File: config.mk
export PLATFORM = asap7
export DESIGN_NAME = axi_rd_data_return_arbiter
export DESIGN_NICKNAME = d
export VERILOG_FILES = /design/src/rtl/axi_rd_data_return_arbiter.sv
export SDC_FILE = /design/constraint.sdc
export NUM_CORES = 1
export LEC_CHECK = 0
export ABC_AREA = 1
export BUFFER_PORTS_ARGS = -buffer_cell BUFx2_ASAP7_75t_R
export CORE_MARGIN = 1
export CORE_UTILIZATION = 53
export CORNER = TC
export DETAILED_ROUTE_END_ITERATION = 6
export PLACE_DENSITY_LB_ADDON = 0.15
export SLEW_MARGIN = 0
export SYNTH_ARGS = -nofsm -noshare
export SYNTH_HDL_FRONTEND = slang
export SYNTH_SLANG_ARGS = --single-unit
export TNS_END_PERCENT = 5
File: constraint.sdc
# times in ps, capacitances in fF
create_clock -name clk -period 290 [get_ports clk]
set_input_delay 58 -clock clk [delete_from_list [all_inputs] [get_ports clk]]
set_output_delay 58 -clock clk [all_outputs]
set_load 5 [all_outputs]
File: src/rtl/axi_rd_data_return_arbiter.sv
// Round-robin, burst-locked return path from per-slave read-data FIFOs onto one AXI4 R channel.
// A 2-entry output buffer hides the one-cycle FIFO read latency.
module axi_rd_data_return_arbiter #(
  parameter int NUM_SLV    = 4,
  parameter int DATA_WIDTH = 32,
  parameter int ID_WIDTH   = 2,
  parameter int ENTRY_W    = ID_WIDTH + 2 + DATA_WIDTH + 1,
  parameter int SEL_W      = $clog2(NUM_SLV)
) (
  input  logic                       clk,
  input  logic                       rst,
  input  logic [NUM_SLV*ENTRY_W-1:0] fifo_rd_data,
  input  logic [NUM_SLV-1:0]         fifo_rd_empty,
  output logic [NUM_SLV-1:0]         fifo_rd_en,
  output logic [ID_WIDTH-1:0]        m_rid,
  output logic [1:0]                 m_rresp,
  output logic [DATA_WIDTH-1:0]      m_rdata,
  output logic                       m_rlast,
  output logic [SEL_W-1:0]           m_rsel,
  output logic                       m_rvalid,
  input  logic                       m_rready,
  output logic                       busy
);

  localparam logic [0:0] StArb   = 1'b0;
  localparam logic [0:0] StBurst = 1'b1;

  logic [ENTRY_W-1:0] slv_entry [NUM_SLV];

  for (genvar g = 0; g < NUM_SLV; g++) begin : g_split
    assign slv_entry[g] = fifo_rd_data[g*ENTRY_W +: ENTRY_W];
  end

  logic [0:0]         state_q, state_d;
  logic [SEL_W-1:0]   ptr_q, ptr_d;
  logic [SEL_W-1:0]   grant_q, grant_d;
  logic               inflight_q;
  logic [1:0]         count_q, count_d;
  logic [ENTRY_W-1:0] buf_q [2];
  logic [ENTRY_W-1:0] buf_d [2];
  logic [SEL_W-1:0]   sel_q [2];
  logic [SEL_W-1:0]   sel_d [2];

  logic [ENTRY_W-1:0] ret_entry;
  logic               ret_last;
  logic               pop_out;
  logic [2:0]         occ;
  logic               pop_ok;
  logic               wr_hi;

  logic [NUM_SLV-1:0] req;
  logic               found;
  logic [SEL_W-1:0]   winner;
  logic [SEL_W-1:0]   idx;

  assign ret_entry = slv_entry[grant_q];
  assign ret_last  = inflight_q & ret_entry[0];
  assign m_rvalid  = (count_q != 2'd0);
  assign pop_out   = m_rvalid & m_rready;
  // Occupancy after this edge if a pop were not issued; a new pop needs a free slot beyond it.
  assign occ       = {1'b0, count_q} + {2'b0, inflight_q} - {2'b0, pop_out};
  assign pop_ok    = ~rst & (state_q == StBurst) & ~fifo_rd_empty[grant_q] & ~ret_last &
                     (occ < 3'd2);

  always_comb begin
    fifo_rd_en = '0;
    if (pop_ok) fifo_rd_en[grant_q] = 1'b1;
  end

  // Scan from the slot after the last winner so it gets lowest priority.
  always_comb begin
    req    = ~fifo_rd_empty;
    found  = 1'b0;
    winner = ptr_q;
    idx    = '0;
    for (int i = 1; i <= NUM_SLV; i++) begin
      idx = SEL_W'((int'(ptr_q) + i) % NUM_SLV);
      if (!found && req[idx]) begin
        found  = 1'b1;
        winner = idx;
      end
    end
  end

  always_comb begin
    state_d = state_q;
    ptr_d   = ptr_q;
    grant_d = grant_q;
    case (state_q)
      StArb: begin
        if (found) begin
          grant_d = winner;
          ptr_d   = winner;
          state_d = StBurst;
        end
      end
      StBurst: begin
        if (ret_last) state_d = StArb;
      end
    endcase
  end

  always_comb begin
    buf_d   = buf_q;
    sel_d   = sel_q;
    count_d = count_q + {1'b0, inflight_q} - {1'b0, pop_out};
    wr_hi   = ((count_q - {1'b0, pop_out}) != 2'd0);
    if (pop_out) begin
      buf_d[0] = buf_q[1];
      sel_d[0] = sel_q[1];
    end
    if (inflight_q) begin
      buf_d[wr_hi] = ret_entry;
      sel_d[wr_hi] = grant_q;
    end
  end

  always_ff @(posedge clk) begin
    if (rst) begin
      state_q    <= StArb;
      ptr_q      <= SEL_W'(NUM_SLV - 1);
      grant_q    <= '0;
      inflight_q <= 1'b0;
      count_q    <= 2'd0;
      buf_q[0]   <= '0;
      buf_q[1]   <= '0;
      sel_q[0]   <= '0;
      sel_q[1]   <= '0;
    end else begin
      state_q    <= state_d;
      ptr_q      <= ptr_d;
      grant_q    <= grant_d;
      inflight_q <= pop_ok;
      count_q    <= count_d;
      buf_q      <= buf_d;
      sel_q      <= sel_d;
    end
  end

  assign m_rid   = buf_q[0][ENTRY_W-1 -: ID_WIDTH];
  assign m_rresp = buf_q[0][DATA_WIDTH+2 -: 2];
  assign m_rdata = buf_q[0][DATA_WIDTH:1];
  assign m_rlast = buf_q[0][0];
  assign m_rsel  = sel_q[0];
  assign busy    = (state_q == StBurst) | (count_q != 2'd0) | inflight_q;

  count_overflow_a: assert property (@(posedge clk) disable iff (rst)
    (count_q <= 2'd2) && !(inflight_q && !pop_out && (count_q == 2'd2)));

endmodule
### Yosys cells after proc, flatten, opt, wreduce, memory -nomap -nowiden

Index checks and enable logic that the tools add are counted.

| storage, ports and cells | value |
|---|---|
| ROM bits | 0 |
| input bits | 155 |
| bits in latches | 0 |
| memories | 0 |
| word-level logic and storage cells | 91 |
| memory bits (writable) | 0 |
| output and inout port bits | 45 |
| flip-flop bits (word level) | 86 |

| cells by class | value |
|---|---|
| bitwise logic cells | 15 |
| shift operators | 0 |
| add/sub/neg operators | 9 |
| reduce and logical (&&, ||, !) cells | 11 |
| multiplexer cells | 37 |
| divide/modulo/power cells | 0 |
| multiply operators | 0 |
| $lt $le $gt $ge | 10 |
| eq/ne operators | 0 |

Operators by type and width:

| kind | number |
|---|---|
| 2-to-1 mux 37 bit | 4 |
| binary-select mux 37 bit (select 2 bit) | 1 |
| bitwise mux 74 bit | 1 |
| 2-to-1 mux 74 bit | 1 |
| demux 37 bit (select 1 bit) | 1 |
| less-than comparator 2 x 3 -> 1 bit, second input constant | 5 |
| 2-to-1 mux 1 bit | 12 |
| 2-to-1 mux 2 bit | 6 |
| binary-select mux 1 bit (select 2 bit) | 5 |
| 2-to-1 mux 4 bit | 2 |
| bitwise AND 1 bit | 6 |
| logical AND 1 bit | 5 |
| adder 2 x 1 -> 2 bit, second input constant | 2 |
| adder 2 bit, second input constant | 2 |
| bitwise mux 4 bit | 1 |
| NOT 1 bit | 4 |
| NOT 4 bit | 1 |
| nonzero test 2 bit | 2 |
| subtractor 2 x 1 -> 2 bit | 2 |
| adder 2 x 1 -> 3 bit | 1 |
| >= comparator 3 bit, second input constant | 1 |
| logical NOT 1 bit | 3 |
| less-than comparator 3 x 2 -> 1 bit, second input constant | 1 |
| NOT 2 -> 3 bit | 1 |
| 11 further kinds | 12 |

### Logic depth before layout (Yosys ltp)

Gate-level depths: netlist of the first run.

| depth | value |
|---|---|
| word-level depth | 15 |
| depth in mapped cells | 9 |
| mapped depth without buffers | 9 |

### Worst setup path after synthesis of the first run

OpenSTA, ideal clock, no wires.

| path | value |
|---|---|
| path kind | reg-to-output |
| from | register grant_q[1] |
| to | output fifo_rd_en[0] |
| stages on the path, launching flop included | 7 |
| required time | 232.0 ps |
| data arrival time | 224.7 ps |
| buffers on the path | 1 |
| setup slack | 7.3 ps |
| cell sequence | DFFHQNx1 -> BUFx6f -> INVx3 -> NOR2x2 -> AO22x2 -> OAI21x1 -> AND4x1 |

| on the way | value |
|---|---|
| longest elaborated chain between the ends | 9 |
| elaborated cells on any way between the ends | 18 |

Ends and longest elaborated chain:

| element | RTL line | RTL |
|---|---|---|
| start: declaration | 36 | `logic [SEL_W-1:0] grant_q, grant_d;` |
| start signal: assignment | 132 | `grant_q <= grant_d;` |
| NOT 2 -> 3 bit (not written as such) | 56 | `assign ret_entry = slv_entry[grant_q];` |
| binary-select mux 37 bit (select 2 bit) | 56 |  |
| 2-to-1 mux 37 bit (not written as such) (2 in a row) | 56 |  |
| bitwise AND 1 bit | 57 | `assign ret_last = inflight_q & ret_entry[0];` |
| NOT 1 bit | 62 | `assign pop_ok = ~rst & (state_q == StBurst) & ~fifo_rd_empty[grant_q] & ~ret_last &` |
| bitwise AND 1 bit (2 in a row) | 62 |  |
| 2-to-1 mux 4 bit (*) | 67 | `if (pop_ok) fifo_rd_en[grant_q] = 1'b1;` |
| end: declaration | 14 | `output logic [NUM_SLV-1:0] fifo_rd_en,` |

Every way passes the cells marked *; elsewhere a longest branch is shown, timed or not. The select of a mux whose other input is x is not followed.

### Worst setup path after layout of the first run

Ends and elaborated chain as after synthesis.

==> results of run 1 <==
-- metal layers --
metal | vias up | track usage (%)
M7 | - | 0
M6 | 0 | 0
M5 | 0 | 4.364
M4 | 119 | 3.728
M3 | 387 | 22.53
M2 | 3483 | 25.02
M1 | 2517 | -
-- final cells by class --
cell class                      count  area, sq um  area share, %
Multi-Input combinational cell    398        44.85          46.74
Timing Repair Buffer              231        18.21          18.98
Clock buffer                       16        2.333          2.431
Inverter                           60        2.843          2.963
Sequential cell                    86        25.09          26.15
Tap cell                           90        2.624          2.735
-- synth_stat cells (2+ instances only) --
cell	instances	area, sq um
INVx3	2	0.1458
AOI21x1	79	9.215
NOR2x1	11	0.9623
AND2x4	3	0.4374
AND4x1	5	0.5103
OR3x1	4	0.3499
AND3x1	37	3.237
BUFx2	69	5.030
INVx1	52	2.274
OA211x2	4	0.4666
AOI211x1	3	0.5249
AO22x1	33	4.330
AO21x1	116	10.15
NOR2x2	5	0.7290
AOI22x1	8	1.166
DFFHQNx1	86	25.08
OAI21x1	9	1.050
NAND2x1	19	1.662
BUFx6f	4	0.5832
INVx2	4	0.2333
BUFx3	17	1.487
AOI221x1	30	6.124
AND2x2	6	0.5249
OR2x2	2	0.1750
NAND2x2	5	0.7290
OA21x2	12	1.225
INVx4	2	0.1750
-- worst max-delay path, stage by stage, from the launching register on --
cell	delay, ps
DFFHQNx2	83
INVx3	20
NOR2x2	14
AO22x2	30
OAI21x1	24
AND4x1	35
BUFx3	24
-- worst paths after layout --
check                  endpoint  slack [ps]  depth (start not counted)
setup reg to reg       ptr_q[1]          24                          9
hold reg to reg       buf_q[25]          66                          2
hold / removal        buf_q[16]          19                          3
setup / recovery  fifo_rd_en[0]         -65                          6
-- power by group --
group | internal (uW) | leakage [uW] | total (uW) | switching [uW]
sequential | 441 | 0.0191 | 478 | 37.0
clock | 155 | 0.00315 | 275 | 120
combinational | 347 | 0.0630 | 883 | 536
-- repair_timing --
item / CTS / global route
hold endpoints to repair: 0 / 0
setup buffers: 3 / 2
endpoints found under the setup margin: 6 / 6
gates resized for setup: 11 / 3
pin swaps: 3 / 3
-- stage by stage --
step | total power, uW | setup TNS, ps | worst slack, ps
5_1_grt | 1695 | -333.6 | -77.00
3_3_place_gp | 1345 | -1.702 | -0.5043
3_5_place_dp | 1358 | -20.62 | -5.568
6_report | 1636 | -277.9 | -64.98
4_1_cts | 1634 | -279.0 | -64.79
2_1_floorplan | 1243 | 0 | 7.332
-- logic make-up (layout without fill, tap and decap cells) --
kind of cell    Yosys count  in the layout  synth area share [%]
compound gates          297            297                 43.59
xor+xnor                  2              2                0.4387
buf+inv                 150            307                 12.45
flops                    86             86                 31.44
simple gates             99             99                 12.08
-- cell usage in the layout (no fill, tap or decap), drive strengths merged --
cell    synthesis  layout
OAI21           9       9
AO21          116     116
AOI221         30      30
INV            60      60
AO31            1       1
DFFHQN         86      86
OR2             2       2
AOI22           8       8
OAI22           1       1
OA21           12      12
AND3           37      37
AOI211          3       3
BUF            90     247
AO22           34      34
XOR2            1       1
NOR2           16      16
OR3             4       4
OA211           4       4
NAND3           1       1
NAND2          24      24
XNOR2           1       1
AOI21          79      79
AND2            9       9
NOR3            1       1
AND4            5       5
==> flow_summary.ini, run 1 <==
[power]
max-vdd-ir-drop_uv = 6029
cellLeakagePower_uw = 0.08523
power_density_nw_per_um2 = 17050

[timing]
fmax_mhz = 2817
fin_crit_sh_pct = 122.4
hold_ws_ps = 18.80
relSlewSlack_pct = 54.07
fin_skew_ps = 4.001
min_period_ps = 355.0
rsz0062_at_grt = yes
final_hold_viol_count = 0
setup_viol = 5
slew_violations = 0
tightest_slew_ps = 147.0
setup_slack_ps = -64.98

[synth]
ys_ff_latch = 86
synth-main-ff-cell = DFFHQNx1
synthCells = 634
ys_types = 34
yosysSeqAreaShare_pct = 31.44
yosysWarnings = 1
syn_area_sq_um = 79.77
synthArstFlopShare_pct = 0
synth.avg_cell_area_sq_um = 0.1258
synth_nets = 789

[route]
wl_per_cell_um = 2.158
vias = 6506
first_pass_iters = 4
wl_m3_um = 907
route.top_layer_used = M5
viasPerCell = 7.385
totalWireLength_um = 1901
wl_m4_um = 163
drt_iter0_markers = 95
postRouteAntennaNets = 0
drcViolationCount = 0
drt-m2-wl_um = 724

[cts]
postCtsHoldBufs = 0
cts_tree = done
cts_root_buffer = BUFx4
clk_pin_slew_ps = 26
numCtsBuffers = 9
cts.sinks = 86
htreeDepth = 3
clk_path_buf_depth = 2
clk_latency_ps = 65

[global_route]
grt_use_total_pct = 11.41
overflow = 0
grt_start_max_net_pins = 77
grt_pass1_wl_um = 3052
grt_pass1_vias = 6429

[setup_path]
end_kind = output port
critical_path_arrival_ps = 297
cp_max_fo = 6
path_class = reg2out
crit_start = grant_q[1]
startpoint_type = register
crit_required_ps = 232
worstReg2RegStart = ptr_q[0]

[die]
initial_utilization_pct = 53.80
io_pins = 200
fp-row-count = 45
die_area_sq_um = 203.6
core_area_sq_um = 148.3
fp.dieH_um = 14.27
die_x_um = 14.27

[final_layout]
fill_cells = 785
drive_gt1_share_pct = 37.67
largest_reg_flops = 37
area_growth_pct = 20.29
final_cells = 881
top_register = buf_q
fin_area_sq_um = 95.95
finish.utilization_pct = 64.71
finalNetCount = 941
diodes = 0

[place]
dp_hpwl_um = 1381
postPlaceCellArea_sq_um = 92.74
place_inst = 860
port_buffers = 199
gp_congestion = 0.5579

[min_path]
min_from = fifo_rd_data[90]
hp-class = in2reg

[flow_run]
maxCapViolations = 0

[run_status]
violations = setup timing
run_status = finished, violations left
Power figures use the tool's default switching activity.
==> run 2: changes to the inputs <==
--- a/config.mk
+++ b/config.mk
@@ -12,6 +12,8 @@
 export CORNER = TC
 export DETAILED_ROUTE_END_ITERATION = 6
 export PLACE_DENSITY_LB_ADDON = 0.15
+export SETUP_SLACK_MARGIN = 15.0
+export SKIP_LAST_GASP = 1
 export SLEW_MARGIN = 0
 export SYNTH_ARGS = -nofsm -noshare
 export SYNTH_HDL_FRONTEND = slang
==> run 2 against run 1 <==
The flow still finishes with violations (setup timing). Final cell count rose by 0.11%. Worst setup slack better by 0.15 ps. Via count down 0.49%. Clock skew increased by 0.34 ps. Die area unchanged. Core utilization shrank 0.30 points. Critical path depth grew 1. Flip-flop and latch count unchanged. Clock-buffer cell count down 1. Power is 2.6% lower. Wire length up 1.1%.
==> flow_summary.ini, run 2 (same netlist as run 1, synthesis figures left out) <==
[place]
postPlaceCellArea_sq_um = 93.17
place_worst_setup_slack_ps = -3.121
gp_congestion = 0.5690
dp_hpwl_um = 1378
port_buffers = 199

[setup_path]
startpoint_type = register
end_kind = output port
worst-path-buf-inv = 3
path_class = reg2out
crit_required_ps = 232
critical_path_arrival_ps = 297
slowest_delay_ps = 60
slowest_stage = DFFHQNx1
path_cells = BUFx6f, INVx6, NOR2x2, AO22x2, OAI21x1, AND4x2, BUFx6f
cp_top_family = buffers and inverters
cpMostUsedCell = BUFx6f
cp_max_fo = 5

[power]
power_density_nw_per_um2 = 16680
power_uw = 1594
cellLeakagePower_uw = 0.08436
max-vdd-ir-drop_uv = 4373

[final_layout]
largest_reg_flops = 37
final_common_cell = BUFx2
fin_area_sq_um = 95.51
fill_cells = 804
top_register = buf_q
area_growth_pct = 19.74
diodes = 0
layout_common_cells = BUFx2 (196), AO21x1 (116), DFFHQNx1 (86)
finalNetCount = 942
drive_gt1_share_pct = 38.13

[die]
core_area_sq_um = 148.3
io_pins = 200
fp-row-count = 45
initial_utilization_pct = 53.80
die_area_sq_um = 203.6
die_x_um = 14.27
fp.dieH_um = 14.27

[route]
drcViolationCount = 0
drt-m2-wl_um = 738
viasPerCell = 7.340
postRouteAntennaNets = 0
wl_m3_um = 892
first_pass_iters = 4
drt_iter0_markers = 124
wl_per_cell_um = 2.178
vias = 6474
wl_m4_um = 187
totalWireLength_um = 1921

[run_status]
run_status = finished, violations left
violations = setup timing

[cts]
clk_path_buf_depth = 2
cts_tree = done
numCtsBuffers = 9
clk_latency_ps = 65
htreeDepth = 3
cts.sinks = 86
cts_root_buffer = BUFx4
postCtsHoldBufs = 0
clk_pin_slew_ps = 27

[timing]
setup_viol = 4
setup_slack_ps = -64.83
fmax_mhz = 2818
fin_crit_sh_pct = 122.4
min_period_ps = 354.8
slew_violations = 0
final_hold_viol_count = 0
hold_ws_ps = 19.49
relSlewSlack_pct = 37.11
tightest_slew_ps = 201.3
fin_skew_ps = 4.343
rsz0062_at_grt = yes
setup_tns_ps = -256.5

[global_route]
grt_start_max_net_pins = 77
overflow = 0
grt_pass1_vias = 6416
grt_use_total_pct = 11.40
grt_pass1_wl_um = 3055

[min_path]
hp-class = in2reg

[flow_run]
maxCapViolations = 0
==> run 2: cell types whose count changed in the layout (fill, tap and decap cells not counted) <==
cell / before / now
AND4x2: 1 / 5
BUFx24: 2 / 0
BUFx3: 26 / 25
INVx5: 1 / 0
DFFHQNx1: 85 / 86
DFFHQNx2: 1 / 0
BUFx12f: 1 / 0
BUFx4f: 1 / 3
INVx4: 1 / 2
BUFx10: 1 / 3
INVx6: 0 / 1
AND4x1: 4 / 0
==> run 2: report_power, final <==
group	internal, uW	switching, uW
combinational	343	540
sequential	441	36.0
clock	116	118
==> run 2: layout make-up <==
type / count / area (sq um) / area share [%]
multi-input cells: 398 / 44.91 / 47.02
flip-flops and latches: 86 / 25.08 / 26.26
repair buffers: 232 / 18.12 / 18.97
inverters: 60 / 2.872 / 3.007
well taps: 90 / 2.624 / 2.748
clock buffers: 15 / 1.837 / 1.923
clock inverters: 1 / 0.07290 / 0.07632
==> run 2: per-stage QoR <==
| step | utilization [%] | std cells |
|---|---|---|
| 6_report | 64.41 | 882 |
| 5_1_grt | 64.41 | 882 |
| 4_1_cts | 64.34 | 881 |
| 3_5_place_dp | 62.83 | 864 |
| 3_3_place_gp | 62.83 | 864 |
| 2_1_floorplan | - | 634 |
==> run 2: worst register-to-register path: stages (launching register included) <==
cell and delay, ps:
DFFHQNx1 58, BUFx6f 27, INVx4 12, NOR2x2 12, BUFx3 64, AOI22x1 25, NAND2x1 22, OA21x2 25
OA21x2 21
==> run 2: final timing paths <==
path | from | to | slack [ps] | cells after the start
setup / recovery | grant_q[0] | fifo_rd_en[2] | -65 | 7
hold reg to reg | buf_q[34] | buf_q[34] | 65 | 2
hold / removal | fifo_rd_data[30] | buf_q[30] | 19 | 3
setup reg to reg | grant_q[1] | m_rdata[31] | 12 | 8
==> run 2: timing repair <==
action	CTS	global route
resized for setup	11	1
endpoints found under the setup margin	7	53
setup buffers	1	1
cloned	0	0
hold endpoints to repair	0	0
pin swaps	2	0
==> run 2: per-layer routing <==
metal | global-route usage [%] | part of all wire, % | up-vias
M7 | 0 | 0 | -
M6 | 0 | 0 | 0
M5 | 4.942 | 5.4 | 0
M4 | 3.040 | 9.7 | 100
M3 | 21.47 | 46 | 440
M2 | 26.38 | 38 | 3414
M1 | - | - | 2520
==> run 3: changes to the inputs <==
--- a/config.mk
+++ b/config.mk
@@ -8,7 +8,7 @@
 export ABC_AREA = 1
 export BUFFER_PORTS_ARGS = -buffer_cell BUFx2_ASAP7_75t_R
 export CORE_MARGIN = 1
-export CORE_UTILIZATION = 53
+export CORE_UTILIZATION = 57
 export CORNER = TC
 export DETAILED_ROUTE_END_ITERATION = 6
 export PLACE_DENSITY_LB_ADDON = 0.15
==> constraint.sdc (replaced) <==
# times in ps, capacitances in fF
create_clock -name clk -period 430 [get_ports clk]
set_input_delay 86 -clock clk [delete_from_list [all_inputs] [get_ports clk]]
set_output_delay 86 -clock clk [all_outputs]
set_load 5 [all_outputs]
==> run 3 against run 2 <==
Worst hold slack gained 29 ps. Highest routed layer unchanged. Via count grew 0.66%. Final cell count shrank 2.6%. The run now ends clean. Critical path depth shrank 1. Flip-flop and latch count is the same. Global-route usage grew 0.62 points. Clock skew grew 0.054 ps. Clock-buffer cell count shrank 3. Power shrank 36%.
==> flow_summary.ini, run 3 (same netlist as run 1, synthesis figures left out) <==
[final_layout]
diodes = 0
largest_reg_flops = 37
top_register = buf_q
finish.utilization_pct = 67.79
drive_gt1_share_pct = 35.96
area_growth_pct = 16.16
fill_cells = 728
final_common_cell = BUFx2
finalNetCount = 926
layout_common_cells = BUFx2 (199), AO21x1 (116), DFFHQNx1 (84)

[die]
fp-row-count = 43
initial_utilization_pct = 58.36
die_area_sq_um = 191.2
io_pins = 200
die_x_um = 13.83
core_area_sq_um = 136.7
fp.dieH_um = 13.83

[setup_path]
cp_max_fo = 6
r2r_setup_slack_ps = 108
slowest_stage = DFFHQNx2
end_kind = output port
worstReg2RegStart = ptr_q[0]
rr_endpoint = grant_q[1]
slowest_delay_ps = 74
startpoint_type = register
cp_top_family = flip-flops
critical_path_depth = 6
rr_worst_depth = 8
worst-path-buf-inv = 2
critical_path_arrival_ps = 316
crit_required_ps = 344
path_class = reg2out
path_cells = BUFx3, AND2x4, AO22x2, OAI21x1, AND4x1, BUFx2
critical_path.endpoint = fifo_rd_en[3]
crit_start = grant_q[0]

[power]
max-vdd-ir-drop_uv = 4706
p_clk_share_pct = 12.3
p_sw_uw = 455.4
intPower_uw = 566.7
power_density_nw_per_um2 = 11030
cellLeakagePower_uw = 0.07894
p_sw_share_pct = 44.55
sequentialPowerShare_pct = 32.4
combPwrFrac_pct = 55.3

[route]
drcViolationCount = 0
drt_iter0_markers = 138
totalWireLength_um = 1893
viasPerCell = 7.587
postRouteAntennaNets = 0
vias = 6517
wl_per_cell_um = 2.204
first_pass_iters = 3

[timing]
setup_slack_ps = 28.33
setup_tns_ps = 0
setup_viol = 0
rsz0062_at_grt = no
fmax_mhz = 2490
slew_violations = 0
final_hold_viol_count = 0
relSlewSlack_pct = 38.77
min_period_ps = 401.7
tightest_slew_ps = 195.9
fin_crit_sh_pct = 93.41
fin_skew_ps = 4.397

[cts]
cts_tree = done
postCtsHoldBufs = 0
clk_pin_slew_ps = 25
cts.sinks = 86
clk_path_buf_depth = 2
htreeDepth = 3
numCtsBuffers = 9
clk_latency_ps = 65
cts_root_buffer = BUFx4

[place]
place_worst_setup_slack_ps = 50.75
port_buffers = 199
gp_congestion = 0.5958
dp_hpwl_um = 1357

[run_status]
run_status = complete, no violations

[flow_run]
maxCapViolations = 0

[global_route]
grt_pass1_vias = 6406
grt_start_max_net_pins = 77
overflow = 0
grt_use_total_pct = 12.02
m3_usage_pct = 23.37
grtUsagem2_pct = 26.60
grt_busiest_layer = M2
use_m4_pct = 3.484
grt_pass1_wl_um = 3027

[min_path]
hp-class = in2reg
[run 3: cell count changes in the layout (fill, tap and decap cells not counted), sizes merged]
cell	delta
BUF	-19
[run 3: layer usage]
metal  share of wire, %  vias to the layer above  wire (um)
M2                   36                     3429        686
M4                   11                      120        211
M1                    -                     2485          -
M6                    0                        0          0
M7                    0                        -          0
M3                   46                      483        880
M5                  6.1                        0        115
[run 3: power groups by stage]
| stage | logic (uW) | clock network (uW) | registers [uW] |
|---|---|---|---|
| finish | 565 | 126 | 331 |
| floorplan | 513 | 0 | 325 |
| global route | 593 | 134 | 334 |
| detailed placement | 552 | 0 | 346 |
| CTS | 565 | 127 | 332 |
| global placement | 544 | 0 | 345 |
[run 3: worst min-delay path by stage]
stage | to | cells past startpoint | from
after floorplan | buf_q[10] | 2 | buf_q[10]
after global placement | buf_q[24] | 2 | buf_q[24]
after detailed placement | sel_q[1] | 2 | sel_q[1]
after CTS | buf_q[33] | 3 | fifo_rd_data[33]
after global routing | m_rdata[21] | 3 | fifo_rd_data[22]
final | m_rdata[30] | 3 | fifo_rd_data[105]
[run 3: area by class of cell]
class	instances	area (sq um)	area share (%)
multi-input cells	398	44.76	48.31
flip-flops and latches	86	25.11	27.10
repair buffers	216	16.11	17.39
inverters	60	2.829	3.053
well taps	86	2.508	2.707
clock buffers	12	1.268	1.369
clock inverters	1	0.07290	0.07868
[run 3: repair_timing]
action	in CTS	in global routing
setup buffers	3	1
resized for setup	2	0
setup endpoints to repair	4	2
hold endpoints to repair	0	0
[run 3: worst min-delay path, delay by kind of cell]
family	cells	cell delay, ps
compound gates	2	28
buf+inv	1	15
[run 3: stage by stage]
step / std cells / area, sq um / total power (uW) / hold WS, ps
after floorplan: 634 / 79.77 / 838.2 / 63.99
after global placement: 842 / 90.88 / 889.5 / 65.37
after detailed placement: 842 / 90.88 / 897.7 / 65.78
after CTS: 858 / 92.57 / 1024 / 47.56
after global routing: 859 / 92.66 / 1060 / 45.51
final: 859 / 92.66 / 1022 / 48.76
